===== src/rtl/mips_pipe_pkg.sv =====
// Shared pipeline hazard definitions: forwarding select codes, the zero
// register number, and the shadow tag carried per pipeline stage.
package mips_pipe_pkg;

   localparam logic [1:0] FWD_RF   = 2'b00;  // operand from register file
   localparam logic [1:0] FWD_MEM  = 2'b01;  // operand from MEM-stage result
   localparam logic [1:0] FWD_WB   = 2'b10;  // operand from WB-stage result
   localparam logic [4:0] REG_ZERO = 5'd0;

   // Valid is implied by reg_write; a bubble has reg_write=0 and mem_read=0.
   typedef struct packed {
      logic [4:0] dst;
      logic       reg_write;
      logic       mem_read;
   } stage_tag_t;

   localparam stage_tag_t TAG_BUBBLE = '{dst: REG_ZERO, reg_write: 1'b0, mem_read: 1'b0};

   // True when the stage will write the source register (register 0 never matches).
   function automatic logic tag_hit(stage_tag_t tag, logic [4:0] src);
      return tag.reg_write && (tag.dst == src) && (src != REG_ZERO);
   endfunction

endpackage


===== src/rtl/hazard_tag_stage.sv =====
// One pipeline shadow tag register; bubble replaces the incoming tag with an
// empty slot.
module hazard_tag_stage
   import mips_pipe_pkg::*;
(
   input  logic       clk,
   input  logic       rst_n,
   input  logic       bubble,
   input  stage_tag_t d,
   output stage_tag_t q
);

   stage_tag_t tag_q;

   // Advance the tag each cycle, inserting a bubble when requested.
   always_ff @(posedge clk or negedge rst_n) begin
      if (!rst_n) begin
         tag_q <= TAG_BUBBLE;
      end else if (bubble) begin
         tag_q <= TAG_BUBBLE;
      end else begin
         tag_q <= d;
      end
   end

   assign q = tag_q;

endmodule


===== src/rtl/forward_ctrl.sv =====
// Forwarding and load-use hazard controller for a 5-stage pipeline.
// Build option: define FWD_WB_EN to forward from the WB stage; without it a
// distance-2 dependency stalls one cycle instead.
module forward_ctrl
   import mips_pipe_pkg::*;
#(
   parameter int unsigned CNT_W = 16
) (
   input  logic             clk,
   input  logic             rst_n,
   input  logic [4:0]       id_rs,
   input  logic [4:0]       id_rt,
   input  logic [4:0]       id_dst,
   input  logic             id_reg_write,
   input  logic             id_mem_read,
   input  logic             flush,
   output logic [1:0]       fwd_a_sel,
   output logic [1:0]       fwd_b_sel,
   output logic             stall,
   output logic [CNT_W-1:0] stall_cnt
);

   stage_tag_t id_tag, ex_tag, mem_tag, wb_tag;
   logic       ex_bubble;
   logic       ex_hit_a, ex_hit_b, mem_hit_a, mem_hit_b;
   logic       load_use, stall_raw;
   logic [1:0] fwd_a_d, fwd_a_q, fwd_b_d, fwd_b_q;
   logic [CNT_W-1:0] cnt_q;

   assign id_tag    = '{dst: id_dst, reg_write: id_reg_write, mem_read: id_mem_read};
   assign ex_bubble = stall | flush;

   hazard_tag_stage u_ex_tag (
      .clk    (clk),
      .rst_n  (rst_n),
      .bubble (ex_bubble),
      .d      (id_tag),
      .q      (ex_tag)
   );

   hazard_tag_stage u_mem_tag (
      .clk    (clk),
      .rst_n  (rst_n),
      .bubble (1'b0),
      .d      (ex_tag),
      .q      (mem_tag)
   );

   hazard_tag_stage u_wb_tag (
      .clk    (clk),
      .rst_n  (rst_n),
      .bubble (1'b0),
      .d      (mem_tag),
      .q      (wb_tag)
   );

   // WB tag only completes the shadow pipeline; nothing downstream reads it.
   logic unused_wb;
   assign unused_wb = ^wb_tag;

   // EX tag now is the producer that will sit in MEM when the ID instruction
   // reaches EX; MEM tag now will sit in WB.
   assign ex_hit_a  = tag_hit(ex_tag, id_rs);
   assign ex_hit_b  = tag_hit(ex_tag, id_rt);
   assign mem_hit_a = tag_hit(mem_tag, id_rs);
   assign mem_hit_b = tag_hit(mem_tag, id_rt);

   // Hazard detection: load-use always stalls; distance-2 stalls without WB forwarding.
   always_comb begin
      load_use = ex_tag.mem_read && (ex_tag.dst != REG_ZERO) &&
                 ((ex_tag.dst == id_rs) || (ex_tag.dst == id_rt));
`ifdef FWD_WB_EN
      stall_raw = load_use;
`else
      // A newer EX producer of the same register supersedes the MEM one.
      stall_raw = load_use || (mem_hit_a && !ex_hit_a) || (mem_hit_b && !ex_hit_b);
`endif
      stall = stall_raw && !flush;
   end

   // Next forwarding selects; newest producer wins, bubbles get the register file.
   always_comb begin
      fwd_a_d = FWD_RF;
      fwd_b_d = FWD_RF;
      if (ex_hit_a) begin
         fwd_a_d = FWD_MEM;
      end
`ifdef FWD_WB_EN
      else if (mem_hit_a) begin
         fwd_a_d = FWD_WB;
      end
`endif
      if (ex_hit_b) begin
         fwd_b_d = FWD_MEM;
      end
`ifdef FWD_WB_EN
      else if (mem_hit_b) begin
         fwd_b_d = FWD_WB;
      end
`endif
      if (ex_bubble) begin
         fwd_a_d = FWD_RF;
         fwd_b_d = FWD_RF;
      end
   end

   // Register the selects so they are valid while the instruction is in EX.
   always_ff @(posedge clk or negedge rst_n) begin
      if (!rst_n) begin
         fwd_a_q <= FWD_RF;
         fwd_b_q <= FWD_RF;
      end else begin
         fwd_a_q <= fwd_a_d;
         fwd_b_q <= fwd_b_d;
      end
   end

   // Saturating count of stall cycles.
   always_ff @(posedge clk or negedge rst_n) begin
      if (!rst_n) begin
         cnt_q <= '0;
      end else if (stall && (cnt_q != {CNT_W{1'b1}})) begin
         cnt_q <= cnt_q + {{(CNT_W-1){1'b0}}, 1'b1};
      end
   end

   assign fwd_a_sel = fwd_a_q;
   assign fwd_b_sel = fwd_b_q;
   assign stall_cnt = cnt_q;

endmodule


===== config.mk =====
export PLATFORM = ihp-sg13g2
export DESIGN_NAME = forward_ctrl
export DESIGN_NICKNAME = d
export VERILOG_FILES = /design/src/rtl/mips_pipe_pkg.sv /design/src/rtl/hazard_tag_stage.sv /design/src/rtl/forward_ctrl.sv
export SDC_FILE = /design/constraint.sdc
export NUM_CORES = 1
export LEC_CHECK = 0
export BUFFER_PORTS_ARGS = -buffer_cell sg13g2_buf_2
export CORE_ASPECT_RATIO = 1.2
export CORE_UTILIZATION = 53
export CTS_CLUSTER_DIAMETER = 50
export DETAILED_ROUTE_END_ITERATION = 7
export GPL_TIMING_DRIVEN = 0
export HOLD_SLACK_MARGIN = 0.02
export PLACE_DENSITY = 0.8
export SYNTH_ARGS = -nofsm -noshare
export SYNTH_HDL_FRONTEND = slang
export SYNTH_SLANG_ARGS = --single-unit

===== constraint.sdc =====
create_clock -name clk -period 1.85 [get_ports clk]
set_clock_uncertainty 0.1 [all_clocks]
set_input_delay 0.185 -clock clk [delete_from_list [all_inputs] [get_ports clk]]
set_output_delay 0.185 -clock clk [all_outputs]
set_load 0.02 [all_outputs]

==> results of run 1 <==
==> through the flow <==
step | TNS (ns) | area (um2) | util [%] | worst slack [ns]
floorplan | 0 | 2854 | - | 0.3572
global placement | 0 | 3190 | 63.70 | 0.1307
detailed placement | -0.01130 | 3233 | 64.57 | -0.01130
CTS | 0 | 3484 | 69.57 | 0.06331
global route | 0 | 3531 | 70.51 | 0.009597
finish | 0 | 3531 | 70.51 | 0.1064
==> cells by family (layout without fill, tap and decap cells) <==
logic type	count (synthesis)	in the layout
AO/OA/AOI/OAI	10	10
XOR/XNOR	31	31
buffers and inverters	8	73
flip-flops	31	31
multiplexers	2	2
other	1	2
AND/OR/NAND/NOR	69	69
==> sequential cells by signal (all words and copies together) (netlist names) <==
register     flops
stall_cnt       16
u_ex_tag.q       7
u_mem_tag.q      6
fwd_a_sel        1
fwd_b_sel        1
==> repair_timing <==
item | in CTS | in global routing
setup buffers | 0 | 5
endpoints found under the setup margin | 0 | 18
hold endpoints to repair | 7 | 0
hold buffers | 7 | 0
==> cells in the mapped netlist, drive strengths merged <==
cell type  number
a21o            1
a21oi           2
a221oi          5
a22oi           2
and2           11
and3            1
and4            1
buf             4
dfrbpq         31
inv             4
mux2            2
nand2          18
nand2b          4
nand3           4
nand4           7
nor2            4
nor3            4
nor4           12
or2             3
tielo           1
xnor2           9
xor2           22
==> worst paths after layout <==
kind                                 from        endpoint  slack, ns  cells past startpoint
setup / recovery           u_mem_tag.q[4]    stall_cnt[3]       0.11                     10
hold reg to reg             u_ex_tag.q[1]  u_mem_tag.q[1]       0.14                      0
min in group clk                    flush   stall_cnt[10]       0.09                      3
hold / removal                      rst_n   stall_cnt[15]       0.06                      1
setup reg to reg           u_mem_tag.q[4]    stall_cnt[3]       0.11                     10
max in group asynchronous           rst_n  u_mem_tag.q[6]       1.05                      3
==> placed cells by master (no fill, tap or decap) <==
cell type / n
nand2b_1: 4
xnor2_1: 9
buf_2: 40
nor4_2: 2
nand3_1: 4
xor2_1: 22
buf_4: 10
and4_1: 1
nor3_1: 4
a22oi_1: 2
or2_1: 3
nand2_1: 18
a21oi_1: 1
a221oi_1: 5
nor2_1: 4
tielo: 2
a21o_1: 1
nor4_1: 10
nand4_1: 7
and3_1: 1
and2_1: 11
a21oi_2: 1
buf_1: 11
mux2_1: 2
dlygate4sd3_1: 7
inv_1: 5
dfrbpq_1: 31
==> area by class of cell <==
class | count | area (um2) | area share [%]
Clock buffer | 9 | 130.6 | 3.700
Buffer | 4 | 30.84 | 0.8736
Tie cell | 2 | 14.52 | 0.4111
Inverter | 4 | 21.77 | 0.6166
Clock inverter | 1 | 5.443 | 0.1542
Sequential cell | 31 | 1519 | 43.01
Multi-Input combinational cell | 112 | 1268 | 35.92
Timing Repair Buffer | 55 | 540.7 | 15.31
==> critical path, delay by kind of cell, from the launching register on <==
kind | cells | cell delay, ns
AOI/OAI and AO/OA | 3 | 0.42
and+or+nand+nor | 3 | 0.41
buffers and inverters | 3 | 0.39
DFF | 1 | 0.19
xor gates and xnor gates | 1 | 0.11
==> metal layers <==
metal / share of wire [%] / vias up / GRT usage (%)
Metal1: - / 686 / -
Metal2: 57 / 576 / 17.68
Metal3: 38 / 51 / 8.543
Metal4: 5.1 / 0 / 0.3650
Metal5: 0 / - / 0
==> power groups by stage <==
stage                     sequential [W]  clock (W)  combinational [W]
after CTS                       0.000965   0.000337           0.000122
final                           0.000965   0.000325           0.000124
after floorplan                 0.000977          0          0.0000535
after global placement          0.000972          0           0.000104
after detailed placement        0.000974          0           0.000112
after global routing            0.000968   0.000364           0.000134
==> qor.yml, run 1 <==
routing:
  antenna_left: 0
  dr_wl_metal3_um: 1963
  num_vias: 1313
  route.metal4.wl_um: 265
  metal2Wirelength_um: 2948
  wl_um: 5178
  vias_per_cell: 6.023
  dr.pass1.iters: 4
  first_iter_violations: 96
  wl_per_cell_um: 23.75
  drt_drc_violations_left: 0
sta:
  hold_viol_final: 0
  finalSetupViolations: 0
  min_period_over_period_pct: 94.25
  tightest_slew_ns: 0.2196
  slew_headroom_pct: 91.24
  period_minus_slack_ns: 1.744
  report.final.slew_viol_count: 0
  hold_slack_ns: 0.05882
  drv_fanout: 0
  rsz0062_at_grt: "no"
  fmax_ghz: 0.5735
critical_path:
  cp_slowest_cell: "a221oi_1"
  endpoint_kind: "flip-flop"
  crit_chain: "or2_1 -> a221oi_1 -> and2_1 -> a221oi_1 -> buf_2 -> a221oi_1 -> buf_2 -> buf_1 -> nand4_1 -> xnor2_1"
  start_kind: "flip-flop"
  worstSetupPathType: "reg -> reg"
  cp_max_fo: 8
  cp.required_ns: 1.85
  crit_top_cell: "a221oi_1"
  cp.arrival_ns: 1.74
  cp_slowest_stage_delay_ns: 0.20
floorplan:
  start_util_pct: 56.85
  ios: 41
  die_w_um: 101.9
  std_cell_rows: 20
  fp.dieH_um: 115.3
  core-area_um2: 5008
  die-area_um2: 11750
  taps: 0
clocking:
  clock-sinks: 31
  clockBufferDepth: 2
  htree_num_levels: 3
  cts-resized-gates: 0
  insertion_delay_ns: 0.21
  clk_pin_slew_worst_paths_ns: 0.04
  cts_tree: "built"
  cts_made_buffers: 9
  cts-root-buf: "buf_4"
global_route:
  grt_pass1_vias: 1289
  gr-total-overflow: 0
  grt_first_pass_wirelength_um: 8071
  grt_max_degree: 9
  grt_use_total_pct: 6.334
  antenna_found_initial: 0
power:
  ir_drop_uv: 7398
  p_sw_w: 0.0002353
  finalPower_w: 0.001414
  clkPwrFrac_pct: 23.0
  p_int_w: 0.001179
  sequentialPowerShare_pct: 68.3
  swShare_pct: 16.64
  leakage_nw: 114.8
  pwr-share-comb_pct: 8.8
  powerDensity_nw_per_um2: 400.5
finish:
  nets: 239
  n_fill_cell: 231
  area.growth.synth_to_final_pct: 24.03
  stdcell_count: 218
  drive_gt1_share_pct: 24.31
  antenna_cells: 0
synthesis:
  synthTopCellsByArea: "dfrbpq_1, xor2_1, nand2_1, xnor2_1, nor4_1"
  synth_top_area_cell: "dfrbpq_1"
  yosysWarningCount: 1
  netlist_area_um2: 2847
  synthCells: 152
  synth_compound_area_share_pct: 4.586
  synthMuxAreaShare_pct: 1.275
  yosys.area_share.simple_pct: 22.88
  synth_comb_area_leader: "simple AND/OR/NAND/NOR gates"
  synth.avg_cell_area_um2: 18.73
  synthXorXnorAreaFrac_pct: 15.81
  seq_area_frac_synth_pct: 53.35
  ys_seq_elements: 31
  ys_types: 25
  synth_top_area_share_pct: 53.35
min_path:
  hold_class: "in -> async"
placed_design:
  place_congestion: 0.5047
  portBuffers: 37
  post-place-cells: 196
  hpwl_um: 4082
flow_run:
  cap_violations: 0
run_status:
  status: "completed"
No activity file was read; power rests on OpenSTA's default activity.
==> inputs of run 2 (changes only) <==
--- a/config.mk
+++ b/config.mk
@@ -7,12 +7,13 @@
 export LEC_CHECK = 0
 export BUFFER_PORTS_ARGS = -buffer_cell sg13g2_buf_2
 export CORE_ASPECT_RATIO = 1.2
-export CORE_UTILIZATION = 53
+export CORE_UTILIZATION = 54
 export CTS_CLUSTER_DIAMETER = 50
 export DETAILED_ROUTE_END_ITERATION = 7
 export GPL_TIMING_DRIVEN = 0
 export HOLD_SLACK_MARGIN = 0.02
-export PLACE_DENSITY = 0.8
+export PLACE_DENSITY = 0.81
 export SYNTH_ARGS = -nofsm -noshare
 export SYNTH_HDL_FRONTEND = slang
+export SYNTH_HIERARCHICAL = 1
 export SYNTH_SLANG_ARGS = --single-unit
==> qor.yml, run 2 <==
run_status:
  status: "completed"
power:
  leakage_nw: 114.7  # -0.10%
  ir_drop_uv: 3394  # -54%
  finalPower_w: 0.001398  # -1.1%
  powerDensity_nw_per_um2: 392.7  # -2.0%
global_route:
  grt_pass1_vias: 1277  # -0.93%
  gr-total-overflow: 0  # unchanged
  antenna_found_initial: 0  # unchanged
  grt_max_degree: 9  # unchanged
  grt_use_total_pct: 6.333  # about the same
  grt_first_pass_wirelength_um: 7898  # -2.1%
placed_design:
  hpwl_um: 4063  # -0.47%
  portBuffers: 38  # +2.7%
  place_congestion: 0.4766  # -5.6%
  placed_area_um2: 3275  # +1.3%
routing:
  route.metal4.wl_um: 177  # -33%
  num_vias: 1229  # -6.4%
  first_iter_violations: 81  # -16%
  drt_drc_violations_left: 0  # unchanged
  dr.pass1.iters: 4  # unchanged
  metal2Wirelength_um: 3072  # +4.2%
  wl_per_cell_um: 23.54  # -0.91%
  top_layer_used: "Metal4"
  wl_um: 5084  # -1.8%
  dr_wl_metal3_um: 1834  # -6.6%
  vias_per_cell: 5.690  # -5.5%
  antenna_left: 0  # unchanged
clocking:
  clock-sinks: 31  # unchanged
  clk_pin_slew_worst_paths_ns: 0.04  # about the same
  htree_num_levels: 3  # unchanged
  cts-root-buf: "buf_4"
  cts_tree: "built"
  cts_made_buffers: 9  # unchanged
  clockBufferDepth: 2  # unchanged
  insertion_delay_ns: 0.21  # about the same
floorplan:
  die-area_um2: 11570  # -1.5%
  taps: 0  # unchanged
  fp.dieH_um: 114.4  # -0.78%
  std_cell_rows: 20  # unchanged
  die_w_um: 101.2  # -0.74%
  start_util_pct: 57.04  # +0.20 points
  ios: 41  # unchanged
  core-area_um2: 4971  # -0.72%
sta:
  tightest_slew_ns: 0.3033  # +0.08374 ns
  fmax_ghz: 0.5569  # -2.9%
  hold_slack_ns: 0.05717  # -0.001653 ns
  hold_viol_final: 0  # unchanged
  period_minus_slack_ns: 1.796  # +0.05197 ns
  slew_headroom_pct: 87.90  # -3.3 points
  report.final.slew_viol_count: 0  # unchanged
  finalSetupViolations: 0  # unchanged
  min_period_over_period_pct: 97.06  # +2.8 points
  drv_fanout: 0  # unchanged
critical_path:
  cp.required_ns: 1.84  # about the same
  endpoint_kind: "flip-flop"
  cp.arrival_ns: 1.78  # +0.04 ns
  cp_max_fo: 4  # -4
  start_kind: "flip-flop"
  worstSetupPathType: "reg -> reg"
finish:
  final_common_cell: "buf_2"
  area.growth.synth_to_final_pct: 25.53
  drive_gt1_share_pct: 25.46  # +1.2 points
  final_area_um2: 3560  # +0.82%
  antenna_cells: 0  # unchanged
  nets: 237  # -0.84%
  layout_common_cells: "buf_2, dfrbpq_1, xor2_1"
  largest_reg_flops: 16  # unchanged
flow_run:
  cap_violations: 0  # unchanged
synthesis:
  synthCells: 145  # -4.6%
  synth.avg_cell_area_um2: 19.56  # +4.4%
  yosysWarningCount: 5  # +4
  netlist_area_um2: 2836  # -0.38%
min_path:
  hold_class: "in -> async"
==> run 2: changes by cell type in the layout (fill, tap and decap cells not counted), moves of 3 or more <==
cell and change:
nor4_1 -5, tielo +6, and4_1 +3, and2_1 -7, a221oi_1 -3, xor2_1 -3
nor2b_1 +13, nand3_1 +3, nand2_1 -9, or2_1 -3, xnor2_1 +5
==> run 2: final timing paths <==
path / endpoint / depth (start not counted) / from / slack, ns
min in group clk: stall_cnt[15] / 3 / flush / 0.16
worst max register to register: stall_cnt[8] / 9 / u_mem_tag/q[2] / 0.05
worst min register to register: stall_cnt[12] / 1 / stall_cnt[12] / 0.19
max in group asynchronous: stall_cnt[1] / 3 / rst_n / 1.04
worst min-delay path: stall_cnt[9] / 1 / rst_n / 0.06
worst max-delay path: stall_cnt[8] / 9 / u_mem_tag/q[2] / 0.05
==> run 2: per-layer routing <==
metal   GRT usage, %  vias up
Metal1             -      665
Metal2         18.13      531
Metal3         8.458       33
Metal4        0.5357        0
Metal5             0        -
==> run 2: cell type report <==
type,instances,area (um2)
Buffer,3,38.10
Clock buffer,9,130.6
Clock inverter,1,5.443
Fill cell,210,1412
Inverter,3,16.33
Multi-Input combinational cell,107,1266
Sequential cell,31,1519
Tie cell,8,58.06
Timing Repair Buffer,54,526.2
==> run 2: timing repair <==
action / 4_1_cts / 5_1_grt
pin swaps: 1 / 4
setup buffers: 1 / 2
gates resized for setup: 0 / 2
hold endpoints to repair: 2 / 5
setup endpoints to repair: 8 / 7
hold buffers: 2 / 5
==> run 2: metrics by stage <==
stage	worst slack, ns	utilization (%)	std cells	TNS [ns]
floorplan	0.3067	-	152	0
global placement	0.07788	65.00	190	0
detailed placement	-0.1823	65.88	196	-1.207
CTS	0.009882	69.42	209	0
global route	-0.01420	71.61	216	-0.01420
finish	0.05444	71.61	216	0
==> run 2: critical path, cell delays in order, from the launching register on <==
cell and delay, ns:
dfrbpq_1 0.20, xor2_1 0.12, nor4_2 0.17, and4_2 0.21, a221oi_1 0.13, nor4_2 0.26
buf_1 0.12, buf_1 0.10, nand4_1 0.14, xnor2_1 0.12
==> run 2: where the power goes <==
group / total, W / switching (W) / internal (W)
combinational: 0.000116 / 0.0000560 / 0.0000599
clock: 0.000321 / 0.000142 / 0.000179
sequential: 0.000961 / 0.0000220 / 0.000939
total: 0.00140 / 0.000220 / 0.00118
==> inputs of run 3 (changes only) <==
--- a/config.mk
+++ b/config.mk
@@ -5,9 +5,10 @@
 export SDC_FILE = /design/constraint.sdc
 export NUM_CORES = 1
 export LEC_CHECK = 0
+export ABC_AREA = 1
 export BUFFER_PORTS_ARGS = -buffer_cell sg13g2_buf_2
 export CORE_ASPECT_RATIO = 1.2
-export CORE_UTILIZATION = 54
+export CORE_UTILIZATION = 55
 export CTS_CLUSTER_DIAMETER = 50
 export DETAILED_ROUTE_END_ITERATION = 7
 export GPL_TIMING_DRIVEN = 0
==> qor.yml, run 3 <==
power:
  leakage_nw: 107.8  # -5.9%
  ir_drop_uv: 4550  # +34%
  powerDensity_nw_per_um2: 354.8  # -9.7%
min_path:
  hold_class: "in -> reg"
  min_delay_path_depth: 3
routing:
  dr_wl_metal3_um: 2483  # +35%
  dr.pass1.iters: 4  # unchanged
  top_layer_used: "Metal4"
  num_vias: 1691  # +38%
  vias_per_cell: 5.109  # -10%
  metal2Wirelength_um: 3778  # +23%
  first_iter_violations: 115  # +42%
  route.metal4.wl_um: 123  # -31%
  wl_um: 6386  # +26%
  wl_per_cell_um: 19.29  # -18%
  drt_drc_violations_left: 0  # unchanged
  antenna_left: 0  # unchanged
synthesis:
  synthCells: 233  # +61%
  netlist_area_um2: 3277  # +16%
  synth.avg_cell_area_um2: 14.06  # -28%
  yosysWarningCount: 5  # unchanged
placed_design:
  hpwl_um: 4541  # +12%
  portBuffers: 38  # unchanged
  post-place-cells: 287  # +46%
  place_ws_ns: -0.5539  # -0.3716 ns
  place_congestion: 0.4791  # +0.52%
floorplan:
  taps: 0  # unchanged
  fp.dieH_um: 119.6  # +4.5%
  die-area_um2: 12610  # +9.0%
  die_w_um: 105.5  # +4.3%
  start_util_pct: 58.90  # +1.9 points
  ios: 41  # unchanged
  core-area_um2: 5563  # +12%
  std_cell_rows: 21  # +5.0%
sta:
  drv_fanout: 0  # unchanged
  period_minus_slack_ns: 1.756  # -0.03997 ns
  finalSetupViolations: 0  # unchanged
  tightest_slew_ns: 0.2565  # -0.04683 ns
  slew_headroom_pct: 89.77  # +1.9 points
  fin_setup_tns_ns: 0  # unchanged
  report.final.slew_viol_count: 0  # unchanged
  hold_viol_final: 0  # unchanged
  rsz0062_at_grt: "no"
  min_period_over_period_pct: 94.90  # -2.2 points
  fmax_ghz: 0.5696  # +2.3%
  setup_slack_ns: 0.09442  # +0.03997 ns
critical_path:
  path_buf_inv: 5  # +3
  cp.required_ns: 1.85  # about the same
  crit_chain: "inv_1 -> nor3_2 -> nand4_1 -> buf_2 -> nor3_2 -> nand3_1 -> nor3_2 -> nand3_1 -> buf_1 -> nand2_2 -> buf_8 -> buf_8 -> nand2_2 -> nand2_1"
  cp_max_fo: 8  # +4
  cp_slowest_cell: "dfrbpq_2"
  endpoint_kind: "flip-flop"
  worstSetupPathType: "reg -> reg"
  worstRegToRegCells: 14  # +5
  cp_slowest_stage_delay_ns: 0.20  # -0.06 ns
  cp.arrival_ns: 1.75  # -0.03 ns
  start_kind: "flip-flop"
  crit_family: "simple AND/OR/NAND/NOR gates"
  crit_top_cell: "nor3_2"
  crit_cells: 14  # +5
finish:
  layout_common_cells: "inv_1, buf_2, nand2_1"
  stdcell_count: 331  # +53%
  multiInputGateArea_um2: 1488  # +17%
  ff_latch_area_um2: 1526  # +0.48%
  antenna_cells: 0  # unchanged
  n_fill_cell: 259  # +23%
  nets: 346  # +46%
  area.growth.synth_to_final_pct: 28.96
  drive_gt1_share_pct: 26.89  # +1.4 points
  largest_reg_flops: 16  # unchanged
clocking:
  clk_pin_slew_worst_paths_ns: 0.04  # about the same
  clock-sinks: 31  # unchanged
  htree_num_levels: 3  # unchanged
  clockBufferDepth: 2  # unchanged
  cts-root-buf: "buf_4"
  cts_made_buffers: 9  # unchanged
  cts_tree: "built"
  insertion_delay_ns: 0.22  # about the same
flow_run:
  cap_violations: 0  # unchanged
global_route:
  antenna_found_initial: 0  # unchanged
  grt_pass1_vias: 1658  # +30%
  grt_use_total_pct: 7.488  # +1.2 points
  grt_max_degree: 9  # unchanged
  gr-total-overflow: 0  # unchanged
  grt_first_pass_wirelength_um: 10180  # +29%
run_status:
  status: "completed"
run 3: what timing repair did:
item / in CTS / in global routing
endpoints found under the setup margin: 16 / 17
resized for setup: 4 / 8
endpoints found under the hold margin: 5 / 1
setup buffers: 24 / 2
hold buffers: 5 / 1
pin swaps: 10 / 7
run 3: tightest hold or removal path: stages:
cell and delay (ns):
buf_2 0.06, inv_1 0.04, nor2_2 0.03
run 3: per-stage QoR:
stage	cell area, um2	utilization (%)	total power [W]	hold WS, ns
floorplan	3333	-	0.001047	0.1643
global placement	3678	66.11	0.001098	0.1868
detailed placement	3743	67.29	0.001105	0.1975
CTS	4175	75.05	0.001501	0.02102
global route	4226	75.96	0.001551	0.02218
finish	4226	75.96	0.001499	0.03068
run 3: metal layers:
layer	GRT usage, %	vias up
Metal1	-	934
Metal2	20.89	719
Metal4	0	0
Metal3	10.33	38
Metal5	0	-
run 3: cell type report:
class	count	share of cell area, %
buffer	5	1.288
clock buffer	15	4.122
clock inverter	1	0.1288
inverter	41	5.281
multi-input combinational	155	35.21
sequential	31	36.11
tie	8	1.374
timing repair buffer	75	16.49
run 3: path summary, 6_finish.rpt:
check                              from        endpoint  slack [ns]
setup / recovery           stall_cnt[3]    stall_cnt[5]        0.09
hold / removal              id_mem_read   u_ex_tag/q[0]        0.03
setup reg to reg           stall_cnt[3]    stall_cnt[5]        0.09
hold reg to reg            stall_cnt[3]    stall_cnt[3]        0.20
max in group asynchronous         rst_n   u_ex_tag/q[5]        0.92
min in group asynchronous         rst_n  u_mem_tag/q[6]        0.17
run 3: power by group:
part,switching (W),internal [W]
Sequential,0.0000154,0.000939
Clock,0.000168,0.000216
Combinational,0.0000893,0.0000712
